`config.mk`:
```
export PLATFORM = ihp-sg13g2
export DESIGN_NAME = instr_fetch_stage_flat
export DESIGN_NICKNAME = d
export VERILOG_FILES = /design/src/rtl/instr_fetch_stage_if.sv /design/src/rtl/instr_fetch_stage.sv /design/src/flat_wrapper.sv
export SDC_FILE = /design/constraint.sdc
export NUM_CORES = 1
export LEC_CHECK = 0
export BUFFER_PORTS_ARGS = -buffer_cell sg13g2_buf_2
export CORE_MARGIN = 22
export CORE_UTILIZATION = 35
export CTS_BUF_LIST = sg13g2_buf_4
export CTS_CLUSTER_DIAMETER = 150
export DETAILED_ROUTE_END_ITERATION = 8
export PLACE_DENSITY_LB_ADDON = 0.08
export SETUP_SLACK_MARGIN = 0.15
export SYNTH_ARGS = -nofsm -noshare
export SYNTH_HDL_FRONTEND = slang
export SYNTH_SLANG_ARGS = --single-unit
```
`constraint.sdc`:
```
create_clock -name clock -period 1.45 [get_ports clock]
set_input_delay 0.145 -clock clock [delete_from_list [all_inputs] [get_ports clock]]
set_output_delay 0.145 -clock clock [all_outputs]
set_load 0.05 [all_outputs]
```
`src/rtl/instr_fetch_stage_if.sv`:
```
// Instruction-memory request/acknowledge port between the IF stage and instruction memory.
interface instr_fetch_stage_if;
    logic        req;
    logic [31:0] addr;
    logic        ack;
    logic [31:0] rdata;

    modport master (output req, output addr, input ack, input rdata);
    modport slave  (input req, input addr, output ack, output rdata);
endinterface

```
`src/rtl/instr_fetch_stage.sv`:
```
// IF stage: PC, req/ack instruction fetch, IF/ID register with one-entry skid buffer,
// and branch/jump redirect that flushes IF/ID and drains a pending fetch.
//
//   state | meaning
//   FETCH | request outstanding at pc; ack loads IF/ID or the skid buffer
//   SKID  | skid buffer full, no request; empties into IF/ID when stall drops
//   DRAIN | request to a pre-redirect address outstanding; its ack is dropped
module instr_fetch_stage #(
    parameter logic [31:0] RESET_PC = 32'h0000_0000
) (
    input  logic                       clock,
    input  logic                       reset,
    instr_fetch_stage_if.master        imem,
    input  logic                       stall,
    input  logic                       redirect,
    input  logic [31:0]                redirect_pc,
    output logic                       id_valid,
    output logic [31:0]                id_instr,
    output logic [31:0]                id_pc4,
    output logic [15:0]                id_imm
);

    typedef enum logic [1:0] {
        FETCH = 2'd0,
        SKID  = 2'd1,
        DRAIN = 2'd2
    } state_t;

    state_t      state, state_nxt;
    logic [31:0] pc, pc_nxt;
    logic [31:0] drain_addr, drain_addr_nxt;
    logic [31:0] skid_instr, skid_instr_nxt;
    logic [31:0] skid_pc4, skid_pc4_nxt;
    logic        id_valid_nxt;
    logic [31:0] id_instr_nxt, id_pc4_nxt;
    logic        req, ack;
    logic [31:0] pc_plus4;
    logic [1:0]  unused_rpc_lsb;

    // Gated by reset so no request is visible while the block is held in reset.
    assign req            = !reset && (state != SKID);
    assign ack            = req && imem.ack;
    assign imem.req       = req;
    assign imem.addr      = (state == DRAIN) ? drain_addr : pc;
    assign pc_plus4       = pc + 32'd4;
    assign id_imm         = id_instr[15:0];
    assign unused_rpc_lsb = redirect_pc[1:0];

    always_ff @(posedge clock) begin
        if (reset) begin
            state      <= FETCH;
            pc         <= RESET_PC;
            drain_addr <= '0;
            skid_instr <= '0;
            skid_pc4   <= '0;
            id_valid   <= 1'b0;
            id_instr   <= '0;
            id_pc4     <= '0;
        end else begin
            state      <= state_nxt;
            pc         <= pc_nxt;
            drain_addr <= drain_addr_nxt;
            skid_instr <= skid_instr_nxt;
            skid_pc4   <= skid_pc4_nxt;
            id_valid   <= id_valid_nxt;
            id_instr   <= id_instr_nxt;
            id_pc4     <= id_pc4_nxt;
        end
    end

    always_comb begin
        state_nxt      = state;
        pc_nxt         = pc;
        drain_addr_nxt = drain_addr;
        skid_instr_nxt = skid_instr;
        skid_pc4_nxt   = skid_pc4;
        id_valid_nxt   = id_valid;
        id_instr_nxt   = id_instr;
        id_pc4_nxt     = id_pc4;

        if (redirect) begin
            pc_nxt       = {redirect_pc[31:2], 2'b00};
            id_valid_nxt = 1'b0;
            // An unanswered request must be drained; a redirect in DRAIN keeps the old address.
            if (req && !ack) begin
                state_nxt = DRAIN;
                if (state == FETCH) begin
                    drain_addr_nxt = pc;
                end
            end else begin
                state_nxt = FETCH;
            end
        end else begin
            if (id_valid && !stall) begin
                id_valid_nxt = 1'b0;
            end
            case (state)
                FETCH: begin
                    if (ack) begin
                        pc_nxt = pc_plus4;
                        if (!id_valid || !stall) begin
                            id_instr_nxt = imem.rdata;
                            id_pc4_nxt   = pc_plus4;
                            id_valid_nxt = 1'b1;
                        end else begin
                            skid_instr_nxt = imem.rdata;
                            skid_pc4_nxt   = pc_plus4;
                            state_nxt      = SKID;
                        end
                    end
                end
                SKID: begin
                    if (!stall) begin
                        id_instr_nxt = skid_instr;
                        id_pc4_nxt   = skid_pc4;
                        id_valid_nxt = 1'b1;
                        state_nxt    = FETCH;
                    end
                end
                DRAIN: begin
                    if (ack) begin
                        state_nxt = FETCH;
                    end
                end
                default: begin
                    state_nxt = FETCH;
                end
            endcase
        end
    end

endmodule

```
`src/flat_wrapper.sv`:
```
// flat-port wrapper written by rule: the top's interface ports become plain ports
module instr_fetch_stage_flat 
#(
    parameter logic [31:0] RESET_PC = 32'h0000_0000
)
  (clock, reset, stall, redirect, redirect_pc, id_valid, id_instr, id_pc4, id_imm, imem_req, imem_addr, imem_ack, imem_rdata);
  instr_fetch_stage_if imem_i ();
  input  logic clock;
  input  logic reset;
  input  logic stall;
  input  logic redirect;
  input  logic [31:0] redirect_pc;
  output logic id_valid;
  output logic [31:0] id_instr;
  output logic [31:0] id_pc4;
  output logic [15:0] id_imm;
  output wire logic [$bits(imem_i.req)-1:0] imem_req;
  output wire logic [$bits(imem_i.addr)-1:0] imem_addr;
  input wire logic [$bits(imem_i.ack)-1:0] imem_ack;
  input wire logic [$bits(imem_i.rdata)-1:0] imem_rdata;
  assign imem_req = imem_i.req;
  assign imem_addr = imem_i.addr;
  assign imem_i.ack = imem_ack;
  assign imem_i.rdata = imem_rdata;
  instr_fetch_stage #(.RESET_PC(RESET_PC)) u_core (.clock(clock), .reset(reset), .imem(imem_i), .stall(stall), .redirect(redirect), .redirect_pc(redirect_pc), .id_valid(id_valid), .id_instr(id_instr), .id_pc4(id_pc4), .id_imm(id_imm));
endmodule
```
`ihp-sg13g2_excerpts/config.mk`:
```
# From ihp-sg13g2/config.mk (excerpt)
# A value set with ?= is a default, which the design's own settings replace.
export DONT_USE_CELLS += \
sg13g2_lgcp_1 \
sg13g2_sighold \
sg13g2_slgcp_1 \
sg13g2_dfrbp_2
export IO_PLACER_V ?= Metal2
export IO_PLACER_H ?= Metal3
export MIN_ROUTING_LAYER    ?= Metal2
export MAX_ROUTING_LAYER    ?= Metal5
```
`ihp-sg13g2_excerpts/tech.lef`:
```
# From ihp-sg13g2/lef/sg13g2_tech.lef (excerpt)
LAYER Metal1
  TYPE ROUTING ;
  DIRECTION HORIZONTAL ;
  PITCH 0.42 ;
  WIDTH 0.16 ;
END Metal1
LAYER Metal2
  TYPE ROUTING ;
  DIRECTION VERTICAL ;
  PITCH 0.48 ;
  WIDTH 0.20 ;
END Metal2
LAYER Metal3
  TYPE ROUTING ;
  DIRECTION HORIZONTAL ;
  PITCH 0.42 ;
  WIDTH 0.20 ;
END Metal3
LAYER Metal4
  TYPE ROUTING ;
  DIRECTION VERTICAL ;
  PITCH 0.48 ;
  WIDTH 0.20 ;
END Metal4
LAYER Metal5
  TYPE ROUTING ;
  DIRECTION HORIZONTAL ;
  PITCH 0.42 ;
  WIDTH 0.20 ;
END Metal5
# From ihp-sg13g2/lef/sg13g2_stdcell.lef (excerpt)
SITE CoreSite
  CLASS CORE ;
  SIZE 0.48 BY 3.78 ;
END CoreSite
```
`ihp-sg13g2_excerpts/setRC.tcl`:
```
# From ihp-sg13g2/setRC.tcl (excerpt)
# Resistance in kohm and capacitance in pF, per um of wire. Final timing uses extracted values instead.
set_layer_rc -layer Metal2 -resistance 2.53519E-03 -capacitance 1.69121E-04
set_layer_rc -layer Metal3 -resistance 1.54329E-03 -capacitance 1.82832E-04
set_layer_rc -layer Metal4 -resistance 6.31424E-04 -capacitance 1.66454E-04
set_layer_rc -layer Metal5 -resistance 6.84051E-04 -capacitance 8.57431E-05
set_wire_rc -signal -resistance 2.07259E-03 -capacitance 1.73072E-04
set_wire_rc -clock -resistance 2.48603E-03 -capacitance 1.44812E-04
```
`ihp-sg13g2_excerpts/cells.lib`:
```
/* Parts of the Liberty data used for synthesis and timing (excerpt, values as in the source).
   Cells: for some kinds of gate, the type with the most total area after synthesis of run 1. It
   also covers part of the worst setup path after layout of run 1. Delay tables are given for some
   arcs of that path. Further tables are examples, with their first few index points only.
   Everything else is left out. */
/* ihp-sg13g2/lib/sg13g2_stdcell_typ_1p20V_25C.lib */
library (sg13g2_stdcell_typ_1p20V_25C) {
  delay_model : table_lookup;
  capacitive_load_unit (1,pf);
  leakage_power_unit : "1pW";
  time_unit : "1ns";
  voltage_unit : "1V";
  nom_temperature : 25;
  nom_voltage : 1.2;
  operating_conditions (sg13g2_stdcell_typ_1p20V_25C) {
    process : 1;
    temperature : 25;
    voltage : 1.2;
  }
  lu_table_template (TIMING_DELAY_7x7ds1) {
    variable_1 : input_net_transition;
    variable_2 : total_output_net_capacitance;
  }
  power_lut_template (passive_POWER_7x1ds1) {
    variable_1 : input_transition_time;
  }
  cell (sg13g2_a21oi_1) {
    area : 9.072;
    cell_leakage_power : 114.477;
    pin (Y) {
      direction : "output";
      function : "!((A1*A2)+B1)";
      max_capacitance : 0.3;
    }
    pin (A1) {
      direction : "input";
      capacitance : 0.00301392;
    }
    pin (A2) {
      direction : "input";
      capacitance : 0.00304949;
    }
    pin (B1) {
      direction : "input";
      capacitance : 0.00287829;
    }
  }
  cell (sg13g2_buf_1) {
    area : 7.2576;
    pin (X) {
      direction : "output";
      function : "A";
      max_capacitance : 0.3;
      timing () {
        related_pin : "A";
        timing_sense : positive_unate;
        timing_type : combinational;
        cell_fall (TIMING_DELAY_7x7ds1) {
          index_1 ("0.0186, 0.0966, 0.174, 0.3294, 0.6408, 1.263, 2.5074");
          index_2 ("0.001, 0.0234, 0.039, 0.0648, 0.108, 0.18, 0.3");
          values ( \
            "0.0526983, 0.107891, 0.142774, 0.200168, 0.296146, 0.455843, 0.722237", \
            "0.0854813, 0.142136, 0.177085, 0.234525, 0.330515, 0.491617, 0.756459", \
            "0.105421, 0.163464, 0.198522, 0.256115, 0.352066, 0.511884, 0.778005", \
            "0.132725, 0.194589, 0.229552, 0.287209, 0.383192, 0.54323, 0.809102", \
            "0.16867, 0.237272, 0.27227, 0.32979, 0.425438, 0.585066, 0.851331", \
            "0.212305, 0.292907, 0.329177, 0.387075, 0.482603, 0.641712, 0.908017", \
            "0.262584, 0.362418, 0.402889, 0.463657, 0.559591, 0.719389, 0.985341" \
          );
        }
      }
    }
    pin (A) {
      direction : "input";
      capacitance : 0.00226339;
    }
  }
  cell (sg13g2_dfrbpq_1) {
    area : 48.9888;
    cell_leakage_power : 510.516;
    pin (Q) {
      direction : "output";
      function : "IQ";
      max_capacitance : 0.3;
    }
    pin (CLK) {
      direction : "input";
      capacitance : 0.00276968;
      internal_power () {
        rise_power (passive_POWER_7x1ds1) {
          index_1 ("0.0186, 0.0966, 0.174");
          values ( \
            "0.0110468, 0.0106605, 0.0106869" \
          );
        }
      }
    }
    pin (D) {
      direction : "input";
      capacitance : 0.00141962;
    }
    pin (RESET_B) {
      direction : "input";
      capacitance : 0.00508666;
    }
    ff (IQ,IQN) {
      clear : "RESET_B'";
      clocked_on : "CLK";
      next_state : "D";
    }
  }
  cell (sg13g2_mux2_1) {
    area : 18.144;
    cell_leakage_power : 246.339;
    pin (X) {
      direction : "output";
      function : "(!S*A0)+(S*A1)";
      max_capacitance : 0.3;
    }
    pin (A0) {
      direction : "input";
      capacitance : 0.00278055;
    }
    pin (A1) {
      direction : "input";
      capacitance : 0.00288461;
    }
    pin (S) {
      direction : "input";
      capacitance : 0.00505031;
    }
  }
  cell (sg13g2_nand2_1) {
    area : 7.2576;
    cell_leakage_power : 81.2456;
    pin (Y) {
      direction : "output";
      function : "!(A*B)";
      max_capacitance : 0.3;
    }
    pin (A) {
      direction : "input";
      capacitance : 0.00288593;
    }
    pin (B) {
      direction : "input";
      capacitance : 0.00297812;
    }
  }
  cell (sg13g2_nor2_1) {
    area : 7.2576;
    cell_leakage_power : 82.9235;
    pin (Y) {
      direction : "output";
      function : "!(A+B)";
      max_capacitance : 0.3;
    }
    pin (A) {
      direction : "input";
      capacitance : 0.00304068;
    }
    pin (B) {
      direction : "input";
      capacitance : 0.00291906;
    }
  }
  cell (sg13g2_o21ai_1) {
    area : 9.072;
    pin (Y) {
      direction : "output";
      function : "!((A1+A2)*B1)";
      max_capacitance : 0.3;
      timing () {
        related_pin : "A2";
        timing_sense : negative_unate;
        timing_type : combinational;
        cell_rise (TIMING_DELAY_7x7ds1) {
          index_1 ("0.0186, 0.0966, 0.174, 0.3294, 0.6408, 1.263, 2.5074");
          index_2 ("0.001, 0.0234, 0.039, 0.0648, 0.108, 0.18, 0.3");
          values ( \
            "0.0584838, 0.216364, 0.323736, 0.501108, 0.797254, 1.29094, 2.11355", \
            "0.0878974, 0.251992, 0.359716, 0.537206, 0.834034, 1.32767, 2.1505", \
            "0.108542, 0.286795, 0.394957, 0.572486, 0.869307, 1.3633, 2.186", \
            "0.138326, 0.351492, 0.466028, 0.646014, 0.942668, 1.43697, 2.25916", \
            "0.182284, 0.454787, 0.590403, 0.787454, 1.09313, 1.58775, 2.4096", \
            "0.246029, 0.602823, 0.773941, 1.01491, 1.36082, 1.8818, 2.7062", \
            "0.341258, 0.812032, 1.03885, 1.34698, 1.78162, 2.39048, 3.28783" \
          );
        }
      }
    }
    pin (A1) {
      direction : "input";
      capacitance : 0.00337155;
    }
    pin (A2) {
      direction : "input";
      capacitance : 0.0033406;
    }
    pin (B1) {
      direction : "input";
      capacitance : 0.00320963;
    }
  }
}
```
Word-level counts from Yosys, hierarchy flattened:

Index checks and enable logic that the tools add are counted.

* register bits after elaboration: 195
* input bits: 69
* output and inout bits: 114
* logic and storage cells: 66

* add/sub/neg operators: 1
* equal/unequal tests: 10
* muxes and demuxes: 24
* bitwise logic cells: 2
* reductions and logical operators: 20

Operators with widths (count)
* $mux W32: 10
* $pmux W32 S2: 2
* $add A32 B3 Y32 const B: 1
* $mux W2: 6
* $reduce_and A4 Y1: 2
* $ne A3 B2 Y1 const B: 2
* $ne A3 B3 Y1 const B: 2
* $pmux W2 S3: 1
* $reduce_bool A2 Y1: 3
* $reduce_and A5 Y1: 1
* $logic_and A1 B1 Y1: 4
* $logic_not A1 Y1: 4
* $mux W1: 4
* $ne A2 B1 Y1 const B: 2
* $ne A2 B2 Y1 const B: 2
* $reduce_and A2 Y1: 2
* $reduce_and A3 Y1: 1
* $eq A2 B1 Y1 const B: 1
* $eq A2 B2 Y1 const B: 1
* $logic_not A2 Y1: 1
* $not A1 Y1: 2
* $pmux W1 S2: 1
* $reduce_or A2 Y1: 1
* $logic_or A1 B1 Y1: 1

Longest topological paths before layout:

Gate-level depths: netlist of run 1.

* depth in word-level cells: 7
* gate-level depth with buffers: 9

Worst setup path after synthesis of run 1:

No wires, ideal clock.

* path type: register -> register
* start point: register u_core.state[0]
* end point: register u_core.id_pc4[19]
* arrival time: 1.258 ns
* required time: 1.320 ns
* path slack: 0.062 ns
* cell stages (with the launch flop): 9
* path buffers: 3
* path through: dfrbpq_1 > buf_2 > inv_1 > nor2_1 > buf_1 > nor2_1 > nand2_1 > buf_1 > o21ai_1

* longest elaborated chain between the ends: 5
* elaborated cells between the ends (all ways): 11
* those cells by class: 5 x eq/ne; 1 x mux; 5 x reduce/logical

Ends and longest elaborated chain
* from (decl): line instr_fetch_stage.sv:29 `state_t state, state_nxt;`
* from (signal assigned): line instr_fetch_stage.sv:60 `state <= state_nxt;`
* $ne A2 B1 Y1: line instr_fetch_stage.sv:41 `assign req = !reset && (state != SKID);`
* $logic_and A1 B1 Y1: line instr_fetch_stage.sv:41
* named net imem_req: line flat_wrapper.sv:17 `output wire logic [$bits(imem_i.req)-1:0] imem_req;`
* $logic_and A1 B1 Y1: line instr_fetch_stage.sv:42 `assign ack = req && imem.ack;`
* $ne A2 B1 Y1 (no line)
* $reduce_and A5 Y1 (no line)
* to (signal assigned): line instr_fetch_stage.sv:67 `id_pc4 <= id_pc4_nxt;`
* to (decl): line instr_fetch_stage.sv:19 `output logic [31:0] id_pc4,`

The timed path passes the listed nets, and every way through them passes these cells.
A chain may end at the register's enable or synchronous reset.

Final worst setup path of run 1:

* start point: register u_core.state[1]
* end point: output imem_addr[10]

* longest elaborated chain between the ends: 2

Ends and longest elaborated chain
* $eq A2 B2 Y1: line instr_fetch_stage.sv:44 `assign imem.addr = (state == DRAIN) ? drain_addr : pc;`
* $mux W32: line instr_fetch_stage.sv:44
* to (decl): line flat_wrapper.sv:18 `output wire logic [$bits(imem_i.addr)-1:0] imem_addr;`

Every way passes these cells.

Use of the excerpt's cells after synthesis of run 1:

Cells by type
* dfrbpq_1: count 187, area 9160.9 um^2
* nand2_1: count 165, area 1197.5 um^2
* mux2_1: count 62, area 1124.9 um^2
* a21oi_1: count 108, area 979.8 um^2
* nor2_1: count 123, area 892.7 um^2
* o21ai_1: count 80, area 725.8 um^2
* buf_1: count 98, area 711.2 um^2
* other types (28): count 355, area 3880.9 um^2
* all cells: count 1178, area 18673.7 um^2

Slew, load and delay along the final worst setup path of run 1:

Extracted parasitics: loads include the wires, and delays are computed at the effective capacitance, not at the whole load.

* path type: register -> output
* launch clock arrival: 0.4024 ns

Arc by arc
* dfrbpq_2: timing arc CLK -> Q, edges rise -> fall, wire delay to the input 0.0000 ns, slew at the input 0.0522 ns, output load 0.0111 pF, arc delay 0.1967 ns
* nor2b_2: timing arc B_N -> Y, edges fall -> fall, wire delay to the input 0.0002 ns, slew at the input 0.0305 ns, output load 0.0094 pF, arc delay 0.0866 ns
* buf_8: timing arc A -> X, edges fall -> fall, wire delay to the input 0.0001 ns, slew at the input 0.0319 ns, output load 0.0488 pF, arc delay 0.0858 ns
* buf_1: timing arc A -> X, edges fall -> fall, wire delay to the input 0.0013 ns, slew at the input 0.0330 ns, output load 0.0086 pF, arc delay 0.0775 ns
* buf_2: timing arc A -> X, edges fall -> fall, wire delay to the input 0.0001 ns, slew at the input 0.0358 ns, output load 0.0165 pF, arc delay 0.0899 ns
* buf_1: timing arc A -> X, edges fall -> fall, wire delay to the input 0.0002 ns, slew at the input 0.0374 ns, output load 0.0053 pF, arc delay 0.0713 ns
* o21ai_1: timing arc A2 -> Y, edges fall -> rise, wire delay to the input 0.0000 ns, slew at the input 0.0265 ns, output load 0.0077 pF, arc delay 0.1089 ns
* buf_4: timing arc A -> X, edges rise -> rise, wire delay to the input 0.0001 ns, slew at the input 0.1144 ns, output load 0.0560 pF, arc delay 0.1646 ns

* arrival time: 1.2869 ns
* required time: 1.3050 ns
* path slack: 0.0181 ns

==> results of run 1 <==
[per-layer routing]
metal / share of wire, % / up-vias / track usage [%] / wire length, um
Metal5: 0.039 / - / 0 / 18
Metal1: - / 5119 / - / -
Metal4: 0.70 / 4 / 0 / 320
Metal2: 51 / 4244 / 17.2 / 23400
Metal3: 48 / 58 / 13.9 / 22200
[critical path, cell delays in order, from the launching register on]
cell and delay, ns:
dfrbpq_2 0.20, nor2b_2 0.09, buf_8 0.09, buf_1 0.08, buf_2 0.09, buf_1 0.07
o21ai_1 0.11, buf_4 0.16
[per-stage QoR]
| step | TNS (ns) | power (mW) |
|---|---|---|
| finish | 0 | 11.2 |
| global route | -1.47 | 11.6 |
| detailed placement | 0 | 8.33 |
| global placement | 0 | 8.33 |
| CTS | -0.0151 | 11.1 |
| floorplan | 0 | 7.98 |
[layout by cell type (no fill, tap or decap), types with 6 or more instances in the layout]
cell           netlist  final
nand2_2              1     73
nor2b_1             20     16
or2_1               12     10
buf_16               1     35
buf_8                5     69
nor3_2               3     43
and2_1              14     13
a21oi_1            108     57
nor2_1             123     68
a21oi_2              0     51
nor3_1              64     24
mux2_1              62     62
nand2_1            165     93
a221oi_1             6      6
tiehi                1    187
dfrbpq_2             0     18
o21ai_1             80     80
dfrbpq_1           187    169
xnor2_1             27     27
xor2_1              25     25
nor2_2               2     57
buf_4                4     69
dlygate4sd3_1        0     63
buf_1               98    136
buf_2               37    181
nand3_1             38     38
nor4_2               4     15
inv_1               14     18
nand2b_1             8      8
nand4_1             19     19
and3_1              17     16
[cells by family (layout without fill, tap and decap cells)]
| kind of cell | Yosys count | in the layout | synth area share (%) |
|---|---|---|---|
| AOI/OAI and AO/OA | 197 | 197 | 9.77 |
| xor gates and xnor gates | 52 | 52 | 4.04 |
| buffers and inverters | 159 | 572 | 7.20 |
| DFF | 187 | 187 | 49.1 |
| muxes | 62 | 62 | 6.02 |
| other | 2 | 191 | 0.0777 |
| and+or+nand+nor | 519 | 519 | 23.8 |
[power groups by stage]
stage	Clock [mW]	Combinational, mW	Sequential (mW)
final	2.59	1.45	7.19
after global routing	2.87	1.56	7.19
after CTS	2.67	1.28	7.17
after detailed placement	0	1.06	7.27
after global placement	0	1.06	7.27
after floorplan	0	0.638	7.34
[what timing repair did]
action,in CTS,in global routing
setup endpoints to repair,127,195
endpoints found under the hold margin,61,2
pin swaps,20,154
hold buffers,61,2
gates cloned,0,0
gates resized for setup,107,410
setup buffers,20,52
[worst min path at each step]
stage                                    from                             end  slack (ns)  depth (start not counted)
6_report                      redirect_pc[27]      u_core.pc[27]$_SDFFE_PP0P_        0.05                          4
2_1_floorplan                 redirect_pc[22]      u_core.pc[22]$_SDFFE_PP0P_        0.25                          2
5_1_grt                       redirect_pc[26]      u_core.pc[26]$_SDFFE_PP0P_       0.002                          4
3_3_place_gp   u_core.id_pc4[13]$_SDFFE_PP0P_  u_core.id_pc4[13]$_SDFFE_PP0P_        0.28                          2
4_1_cts                                 reset    u_core.state[1]$_SDFFE_PP0P_       0.002                          3
3_5_place_dp   u_core.id_pc4[13]$_SDFFE_PP0P_  u_core.id_pc4[13]$_SDFFE_PP0P_        0.28                          2
[flip-flops by register name (all words and copies together) (netlist names)]
signal	cells
u_core.skid_pc4	30
u_core.skid_instr	32
u_core.id_instr	32
u_core.drain_addr	30
u_core.id_pc4	30
u_core.pc	30
u_core.state	2
u_core.id_valid	1
[final cells by class]
cell class	instances	area, um^2
Multi-Input combinational cell	830	9330
Sequential cell	187	9190
Tie cell	191	1390
Clock inverter	5	27.2
Inverter	14	81.6
Fill cell	3010	24500
Timing Repair Buffer	504	7160
Clock buffer	49	711
==> impl_metrics.py, run 1 <==
metrics = {
    "synthesis": {
        "avgSynthCellArea_um2": 15.9,
        "yosysUniqueCellTypes": 35,
        "ys_ff_latch": 187,
        "ys.flop_type": "dfrbpq_1",
        "synth_commonest_cells": "187 x dfrbpq_1, 165 x nand2_1, 123 x nor2_1",
        "ys_warn_count": 1,
        "synth_most_common_cell": "dfrbpq_1",
        "yosysTopAreaCellShare_pct": 49.1,
        "synthTopCellsByArea": "dfrbpq_1 49%, nand2_1 6.4%, mux2_1 6.0%, a21oi_1 5.2%, nor2_1 4.8%",
        "yosysSeqAreaShare_pct": 49.1,
        "syn_inst": 1178,
        "netlist_area_um2": 18700,
        "synth_area_leader_cell": "dfrbpq_1",
    },
    "clock_tree": {
        "clockBufferDepth": 3,
        "root_buffer": "buf_4",
        "clk_pin_slew_worst_paths_ns": 0.05,
        "cts_max_level": 5,
        "numCtsBuffers": 49,
        "tritoncts": "built",
        "insertion_delay_ns": 0.40,
        "cts.sinks": 187,
    },
    "outcome": {
        "status": "finished with violations",
        "violations": "fanout limit",
    },
    "cells_and_area": {
        "layout-drive-gt1-share_pct": 35.1,
        "final_core_util_pct": 53.3,
        "syn2layout_area_growth_pct": 49.4,
        "stdcell_area_um2": 27900,
        "fin_nets": 1846,
        "fin_cells": 1780,
        "diodes": 0,
    },
    "timing": {
        "min_period_ns": 1.43,
        "final_max_slew_viol_count": 0,
        "min_period_over_period_pct": 98.8,
        "drv_fanout": 1,
        "setup_ws_ns": 0.0181,
        "setup_violations": 0,
        "clock.fmax_ghz": 0.698,
        "clock_skew_ns": 0.0118,
        "relSlewSlack_pct": 88.9,
        "fin_hold_ws_ns": 0.0475,
        "worst_slew_pin_slew_ns": 0.279,
        "hold_viol_final": 0,
        "rsz0062_at_grt": "true",
    },
    "worst_setup_path": {
        "r2r_cells": 9,
        "start_kind": "flip-flop",
        "critPathKind": "flip-flop to primary output",
        "crit_required_ns": 1.31,
        "reg2reg_slack_ns": 0.05,
        "r2r-start": "u_core.state[0]$_SDFFE_PP0P_",
        "cp_max_fo": 5,
        "crit_path_end": "imem_addr[10]",
        "crit_start": "u_core.state[1]$_SDFFE_PP0P_",
        "worstSetupEndpointType": "primary output",
        "reg2reg_to": "u_core.id_pc4[19]$_SDFFE_PP0P_",
        "cp.arrival_ns": 1.29,
    },
    "placed_design": {
        "dp.cells": 1591,
        "port-buffer-count": 176,
        "pre_cts_slack_ns": 0.0486,
        "dpl_cell_area_um2": 22100,
        "hpwl_um": 34300,
        "gp_routability_congestion": 0.542,
    },
    "floorplan": {
        "num_rows": 60,
        "start_util_pct": 35.7,
        "dieArea_um2": 75600,
        "die_y_um": 275,
        "tap_cells": 0,
        "ios": 183,
        "core_area_um2": 52400,
        "die_w_um": 275,
    },
    "flow_run": {
        "max-cap-violations": 0,
    },
    "grt": {
        "grt_pass1_wl_um": 68100,
        "grtUsageTotal_pct": 7.68,
        "overflow": 0,
        "grt_max_degree": 17,
        "first_global_vias": 10100,
        "antenna_found_initial": 0,
    },
    "detailed_routing": {
        "viasPerCell": 5.29,
        "vias": 9425,
        "drc": 0,
        "firstDrtPassIters": 4,
        "wl_um": 46000,
        "routedWlPerCell_um": 25.8,
        "drt_iter0_drc": 344,
        "antenna_left": 0,
    },
    "pwr": {
        "seqPwrFrac_pct": 64.0,
        "pwr-share-clk_pct": 23.1,
        "peakVddDrop_mv": 6.38,
        "swShare_pct": 19.7,
        "p_sw_mw": 2.21,
        "p_per_area_nw_per_um2": 403,
        "p_int_mw": 9.02,
        "leakage_nw": 1730,
        "pwr-share-comb_pct": 12.9,
    },
    "worst_hold_path": {
        "hold_path.class": "input pin to flip-flop",
    },
}
Note: power is estimated with default switching activity, not from simulation.
==> inputs of run 2 (changes only) <==
CELL_PAD_IN_SITES_DETAIL_PLACEMENT = 1   (was not set)
CELL_PAD_IN_SITES_GLOBAL_PLACEMENT = 2   (was not set)
==> run 2 against run 1 <==
The flow still finishes with violations (fanout limit). First-iteration DRC count rose by 2.6%. Clock power barely moved. Global-route usage rose by 0.51 points. Via count fell by 0.69%. Core utilization fell by 5.7 points. Wire length rose by 3.1%. Clock skew rose by 0.0040 ns. Sequential share of layout area rose by 3.9 points. Worst hold slack improved by 0.017 ns. Largest power group unchanged.
==> impl_metrics.py, run 2 (synthesized netlist as in run 1, its figures left out) <==
metrics = {
    "floorplan": {
        "start_util_pct": 35.7,
        "ios": 183,
        "die_w_um": 275,
        "tap_cells": 0,
        "die_y_um": 275,
        "num_rows": 60,
        "core_area_um2": 52400,
        "dieArea_um2": 75600,
    },
    "clock_tree": {
        "numCtsBuffers": 49,
        "root_buffer": "buf_4",
        "insertion_delay_ns": 0.41,
        "clockBufferDepth": 3,
        "cts.sinks": 187,
        "clk_pin_slew_worst_paths_ns": 0.05,
        "tritoncts": "built",
        "cts_max_level": 5,
    },
    "timing": {
        "hold_viol_final": 0,
        "min_period_ns": 1.40,
        "rsz0062_at_grt": "true",
        "min_period_over_period_pct": 96.7,
        "tns_ns": 0,
        "clock.fmax_ghz": 0.713,
        "final_max_slew_viol_count": 0,
        "relSlewSlack_pct": 89.7,
        "fin_hold_ws_ns": 0.0650,
        "clock_skew_ns": 0.0158,
        "setup_ws_ns": 0.0481,
        "worst_slew_pin_slew_ns": 0.258,
        "drv_fanout": 1,
        "setup_violations": 0,
    },
    "grt": {
        "grtUsageTotal_pct": 8.19,
        "antenna_found_initial": 0,
        "first_global_vias": 10400,
        "overflow": 0,
        "grt_pass1_wl_um": 72400,
        "grt_max_degree": 17,
    },
    "cells_and_area": {
        "fin_cells": 1741,
        "layout-drive-gt1-share_pct": 21.7,
        "fin_nets": 1807,
        "syn2layout_area_growth_pct": 33.4,
        "stdcell_area_um2": 24900,
        "diodes": 0,
        "final_common_cell": "buf_2",
        "final_cell_mix": "199 x buf_2, 187 x tiehi, 172 x dfrbpq_1, 154 x nand2_1, 133 x buf_1",
        "top_regs": "u_core.id_instr (32), u_core.skid_instr (32)",
        "fill_cells": 3659,
    },
    "placed_design": {
        "gp_routability_congestion": 0.538,
        "hpwl_um": 36100,
        "pre_cts_slack_ns": 0.00406,
        "port-buffer-count": 176,
        "dp.cells": 1583,
        "dpl_cell_area_um2": 22000,
    },
    "worst_setup_path": {
        "reg2reg_to": "u_core.pc[26]$_SDFFE_PP0P_",
        "start_kind": "flip-flop",
        "crit_required_ns": 1.31,
        "r2r-start": "u_core.pc[13]$_SDFFE_PP0P_",
        "cp.arrival_ns": 1.26,
        "worstSetupEndpointType": "primary output",
        "cpMostUsedCell": "buf_8",
        "crit_path_end": "imem_addr[13]",
        "cp_max_fo": 8,
        "critPathKind": "flip-flop to primary output",
        "worstPathCellList": "nor2b_2 > buf_8 > buf_2 > mux2_1 > buf_8",
        "reg2reg_slack_ns": 0.11,
        "max_stage_delay_ns": 0.19,
        "critical_path.slowest_cell": "dfrbpq_2",
        "crit_start": "u_core.state[1]$_SDFFE_PP0P_",
        "r2r_cells": 6,
    },
    "detailed_routing": {
        "viasPerCell": 5.38,
        "firstDrtPassIters": 4,
        "wl_um": 47400,
        "routedWlPerCell_um": 27.2,
        "antenna_left": 0,
        "drc": 0,
        "drt_iter0_drc": 353,
        "vias": 9360,
    },
    "worst_hold_path": {
        "hold_path.class": "input pin to flip-flop",
    },
    "outcome": {
        "violations": "fanout limit",
        "status": "finished with violations",
    },
    "flow_run": {
        "max-cap-violations": 0,
    },
    "pwr": {
        "leakage_nw": 1700,
        "p_per_area_nw_per_um2": 443,
        "peakVddDrop_mv": 7.35,
    },
}
-- run 2: changes by cell type in the layout (fill, tap and decap cells not counted), moves of 50 or more --
cell     previous run  this run
nand2_1            93       154
nand2_2            73        12
nor2_1             68       120
nor2_2             57         5
a21oi_1            57       107
a21oi_2            51         1
-- run 2: final cells by class --
class | count | area [um^2] | area share, %
multi-input cells | 830 | 8370 | 33.6
inverters | 14 | 76.2 | 0.306
clock buffers | 49 | 711 | 2.85
clock inverters | 5 | 27.2 | 0.109
tie cells | 191 | 1390 | 5.56
repair buffers | 465 | 5160 | 20.7
flip-flops and latches | 187 | 9190 | 36.9
-- run 2: repair_timing --
item                       4_1_cts  5_1_grt
hold buffers                    61        2
pin swaps                       19       33
hold endpoints to repair        67        2
setup buffers                   21       20
gates resized for setup         87       68
setup endpoints to repair      114      201
-- run 2: per-stage QoR --
step	utilization (%)	total power [mW]
after global routing	47.6	11.5
after global placement	42.0	8.33
after floorplan	-	7.98
after detailed placement	42.0	8.34
after CTS	46.4	11.1
final	47.6	11.0
-- run 2: worst min path at each step --
stage	start	endpoint	slack, ns	cells after the start
2_1_floorplan	redirect_pc[22]	u_core.pc[22]$_SDFFE_PP0P_	0.25	2
3_3_place_gp	u_core.id_pc4[10]$_SDFFE_PP0P_	u_core.id_pc4[10]$_SDFFE_PP0P_	0.28	2
3_5_place_dp	u_core.id_pc4[10]$_SDFFE_PP0P_	u_core.id_pc4[10]$_SDFFE_PP0P_	0.29	2
4_1_cts	redirect_pc[27]	u_core.pc[27]$_SDFFE_PP0P_	0.001	4
5_1_grt	redirect_pc[26]	u_core.pc[26]$_SDFFE_PP0P_	0.02	4
6_report	redirect_pc[26]	u_core.pc[26]$_SDFFE_PP0P_	0.06	4
-- run 2: where the power goes --
group          switching [mW]  total [mW]  internal, mW
registers              0.0650        7.19          7.12
clock network            1.35        2.61          1.25
logic                   0.747        1.26         0.509
total                    2.17        11.0          8.88
-- run 2: worst max-delay path: cells and delay by family (launching register included) --
| family | cells | cell delay (ns) |
|---|---|---|
| buffers and inverters | 3 | 0.33 |
| DFF | 1 | 0.19 |
| muxes | 1 | 0.17 |
| and+or+nand+nor | 1 | 0.17 |
-- run 2: metal layers --
metal,vias to the layer above,global-route usage [%],wire [um],part of all wire (%)
Metal4,0,0,359,0.76
Metal2,4272,19.2,24900,53
Metal3,61,14.1,22100,47
Metal1,5027,-,-,-
Metal5,-,0,0,0
==> inputs of run 3 (changes only) <==
PLACE_DENSITY_LB_ADDON = 0.1   (was 0.08)
==> run 3 against run 2 <==
The run still ends with fanout limit unresolved. Core utilization rose by 3.6 points. Via count rose by 1.7%. Design area rose by 7.6%. Maximum frequency rose by 0.27%. Count of clock-buffer cells in the layout did not move. Largest cell class unchanged. Clock skew fell by 0.0027 ns. Combinational power rose by 7%. Non-clock buffer count rose by 51. Sequential cell count did not move. Final cell count rose by 2.9%. Clock power barely moved. Die area did not move. Largest power group unchanged.
==> impl_metrics.py, run 3 (synthesized netlist as in run 1, its figures left out) <==
metrics = {
    "outcome": {
        "status": "finished with violations",
        "violations": "fanout limit",
    },
    "pwr": {
        "leakage_nw": 1620,
        "p_int_mw": 8.94,
        "peakVddDrop_mv": 7.33,
        "seqPwrFrac_pct": 64.3,
        "p_sw_mw": 2.22,
        "p_per_area_nw_per_um2": 416,
        "pwr-share-clk_pct": 23.5,
        "swShare_pct": 19.9,
        "pwr-share-comb_pct": 12.1,
    },
    "clock_tree": {
        "cts_max_level": 5,
        "numCtsBuffers": 49,
        "insertion_delay_ns": 0.40,
        "cts.sinks": 187,
        "tritoncts": "built",
        "clk_pin_slew_worst_paths_ns": 0.05,
        "root_buffer": "buf_4",
        "clockBufferDepth": 3,
    },
    "worst_setup_path": {
        "r2r_cells": 10,
        "start_kind": "flip-flop",
        "reg2reg_to": "u_core.pc[16]$_SDFFE_PP0P_",
        "cp_max_fo": 8,
        "reg2reg_slack_ns": 0.07,
        "critPathKind": "flip-flop to primary output",
        "worstSetupEndpointType": "primary output",
        "crit_required_ns": 1.31,
        "cp.arrival_ns": 1.25,
        "r2r-start": "u_core.state[1]$_SDFFE_PP0P_",
    },
    "placed_design": {
        "dpl_cell_area_um2": 22000,
        "port-buffer-count": 176,
        "hpwl_um": 36100,
        "gp_routability_congestion": 0.534,
    },
    "grt": {
        "grt_max_degree": 17,
        "first_global_vias": 10600,
        "grt_pass1_wl_um": 73200,
        "overflow": 0,
        "antenna_found_initial": 0,
        "grtUsageTotal_pct": 8.26,
    },
    "timing": {
        "min_period_ns": 1.40,
        "clock.fmax_ghz": 0.715,
        "relSlewSlack_pct": 89.4,
        "hold_viol_final": 0,
        "clock_skew_ns": 0.0131,
        "min_period_over_period_pct": 96.4,
        "rsz0062_at_grt": "true",
        "final_max_slew_viol_count": 0,
        "drv_fanout": 1,
        "setup_violations": 0,
        "fin_hold_ws_ns": 0.0296,
        "worst_slew_pin_slew_ns": 0.265,
    },
    "detailed_routing": {
        "wl_um": 48800,
        "drt_iter0_drc": 322,
        "vias": 9517,
        "drc": 0,
        "routedWlPerCell_um": 27.2,
        "antenna_left": 0,
        "viasPerCell": 5.31,
        "firstDrtPassIters": 4,
    },
    "worst_hold_path": {
        "holdPathStages": 4,
        "min_from": "redirect_pc[7]",
        "holdPathEnd": "u_core.pc[7]$_SDFFE_PP0P_",
        "hold_path.class": "input pin to flip-flop",
    },
    "cells_and_area": {
        "syn2layout_area_growth_pct": 43.6,
        "layout-drive-gt1-share_pct": 29.2,
        "multi_input_area_um2": 8890,
        "final_common_cell": "buf_2",
        "fin_nets": 1858,
        "stdcell_area_um2": 26800,
        "final_cell_mix": "188 x buf_2, 187 x tiehi, 171 x dfrbpq_1, 150 x buf_1, 113 x nand2_1",
        "fill_cells": 3552,
        "diodes": 0,
        "top_regs": "u_core.id_instr (32), u_core.skid_instr (32)",
        "seq_area_um2": 9190,
    },
    "floorplan": {
        "num_rows": 60,
        "ios": 183,
        "tap_cells": 0,
        "dieArea_um2": 75600,
        "core_area_um2": 52400,
        "die_y_um": 275,
        "start_util_pct": 35.7,
        "die_w_um": 275,
    },
    "flow_run": {
        "max-cap-violations": 0,
    },
}
-- run 3: worst max-delay path, stage by stage, from the launching register on --
cell      delay [ns]
dfrbpq_2        0.21
nor2b_2         0.12
buf_8           0.12
buf_2           0.12
mux2_1          0.17
buf_4           0.11
-- run 3: metrics by stage --
stage          util [%]  setup WS, ns  setup TNS [ns]  cells  total power [mW]
6_report           51.2        0.0520               0   1792              11.2
5_1_grt            51.2       -0.0559          -0.734   1792              11.6
4_1_cts            47.0        0.0299               0   1748              11.1
3_5_place_dp       42.1       -0.0946           -2.01   1591              8.34
3_3_place_gp       42.1       -0.0842           -1.76   1590              8.33
2_1_floorplan         -         0.162               0   1367              7.98
-- run 3: power by group through the flow --
stage	registers [mW]	logic (mW)	clock network, mW
2_1_floorplan	7.34	0.638	0
3_3_place_gp	7.27	1.06	0
3_5_place_dp	7.28	1.07	0
4_1_cts	7.18	1.25	2.72
5_1_grt	7.18	1.47	2.95
6_report	7.18	1.35	2.63
-- run 3: worst max-delay path by stage --
stage	slack, ns	to	start	cells past startpoint
floorplan	0.16	u_core.id_pc4[30]$_SDFFE_PP0P_	u_core.pc[2]$_SDFFE_PP0P_	7
global placement	-0.08	u_core.skid_instr[2]$_SDFFE_PP0P_	imem_ack	7
detailed placement	-0.09	u_core.id_pc4[20]$_SDFFE_PP0P_	reset	10
CTS	0.03	imem_addr[8]	u_core.state[1]$_SDFFE_PP0P_	6
global route	-0.06	imem_addr[8]	u_core.state[1]$_SDFFE_PP0P_	6
finish	0.05	imem_addr[2]	u_core.state[1]$_SDFFE_PP0P_	5
-- run 3: per-layer routing --
metal | part of all wire [%] | wire length, um | GRT usage [%]
Metal2 | 54 | 26200 | 19.6
Metal4 | 0.74 | 363 | 0.0284
Metal5 | 0 | 0 | 0
Metal3 | 46 | 22300 | 14.0
-- run 3: final cells by class --
cell class	instances	share of cell area (%)
clock inverters	5	0.101
clock buffers	49	2.65
inverters	14	0.298
tie cells	191	5.17
flip-flops and latches	187	34.3
repair buffers	516	24.4
multi-input cells	830	33.2
-- run 3: what timing repair did --
action / in CTS / in global routing
resized for setup: 90 / 276
hold buffers: 63 / 0
gates cloned: 0 / 0
hold endpoints to repair: 61 / 0
endpoints found under the setup margin: 156 / 204
setup buffers: 40 / 44
pin swaps: 27 / 133
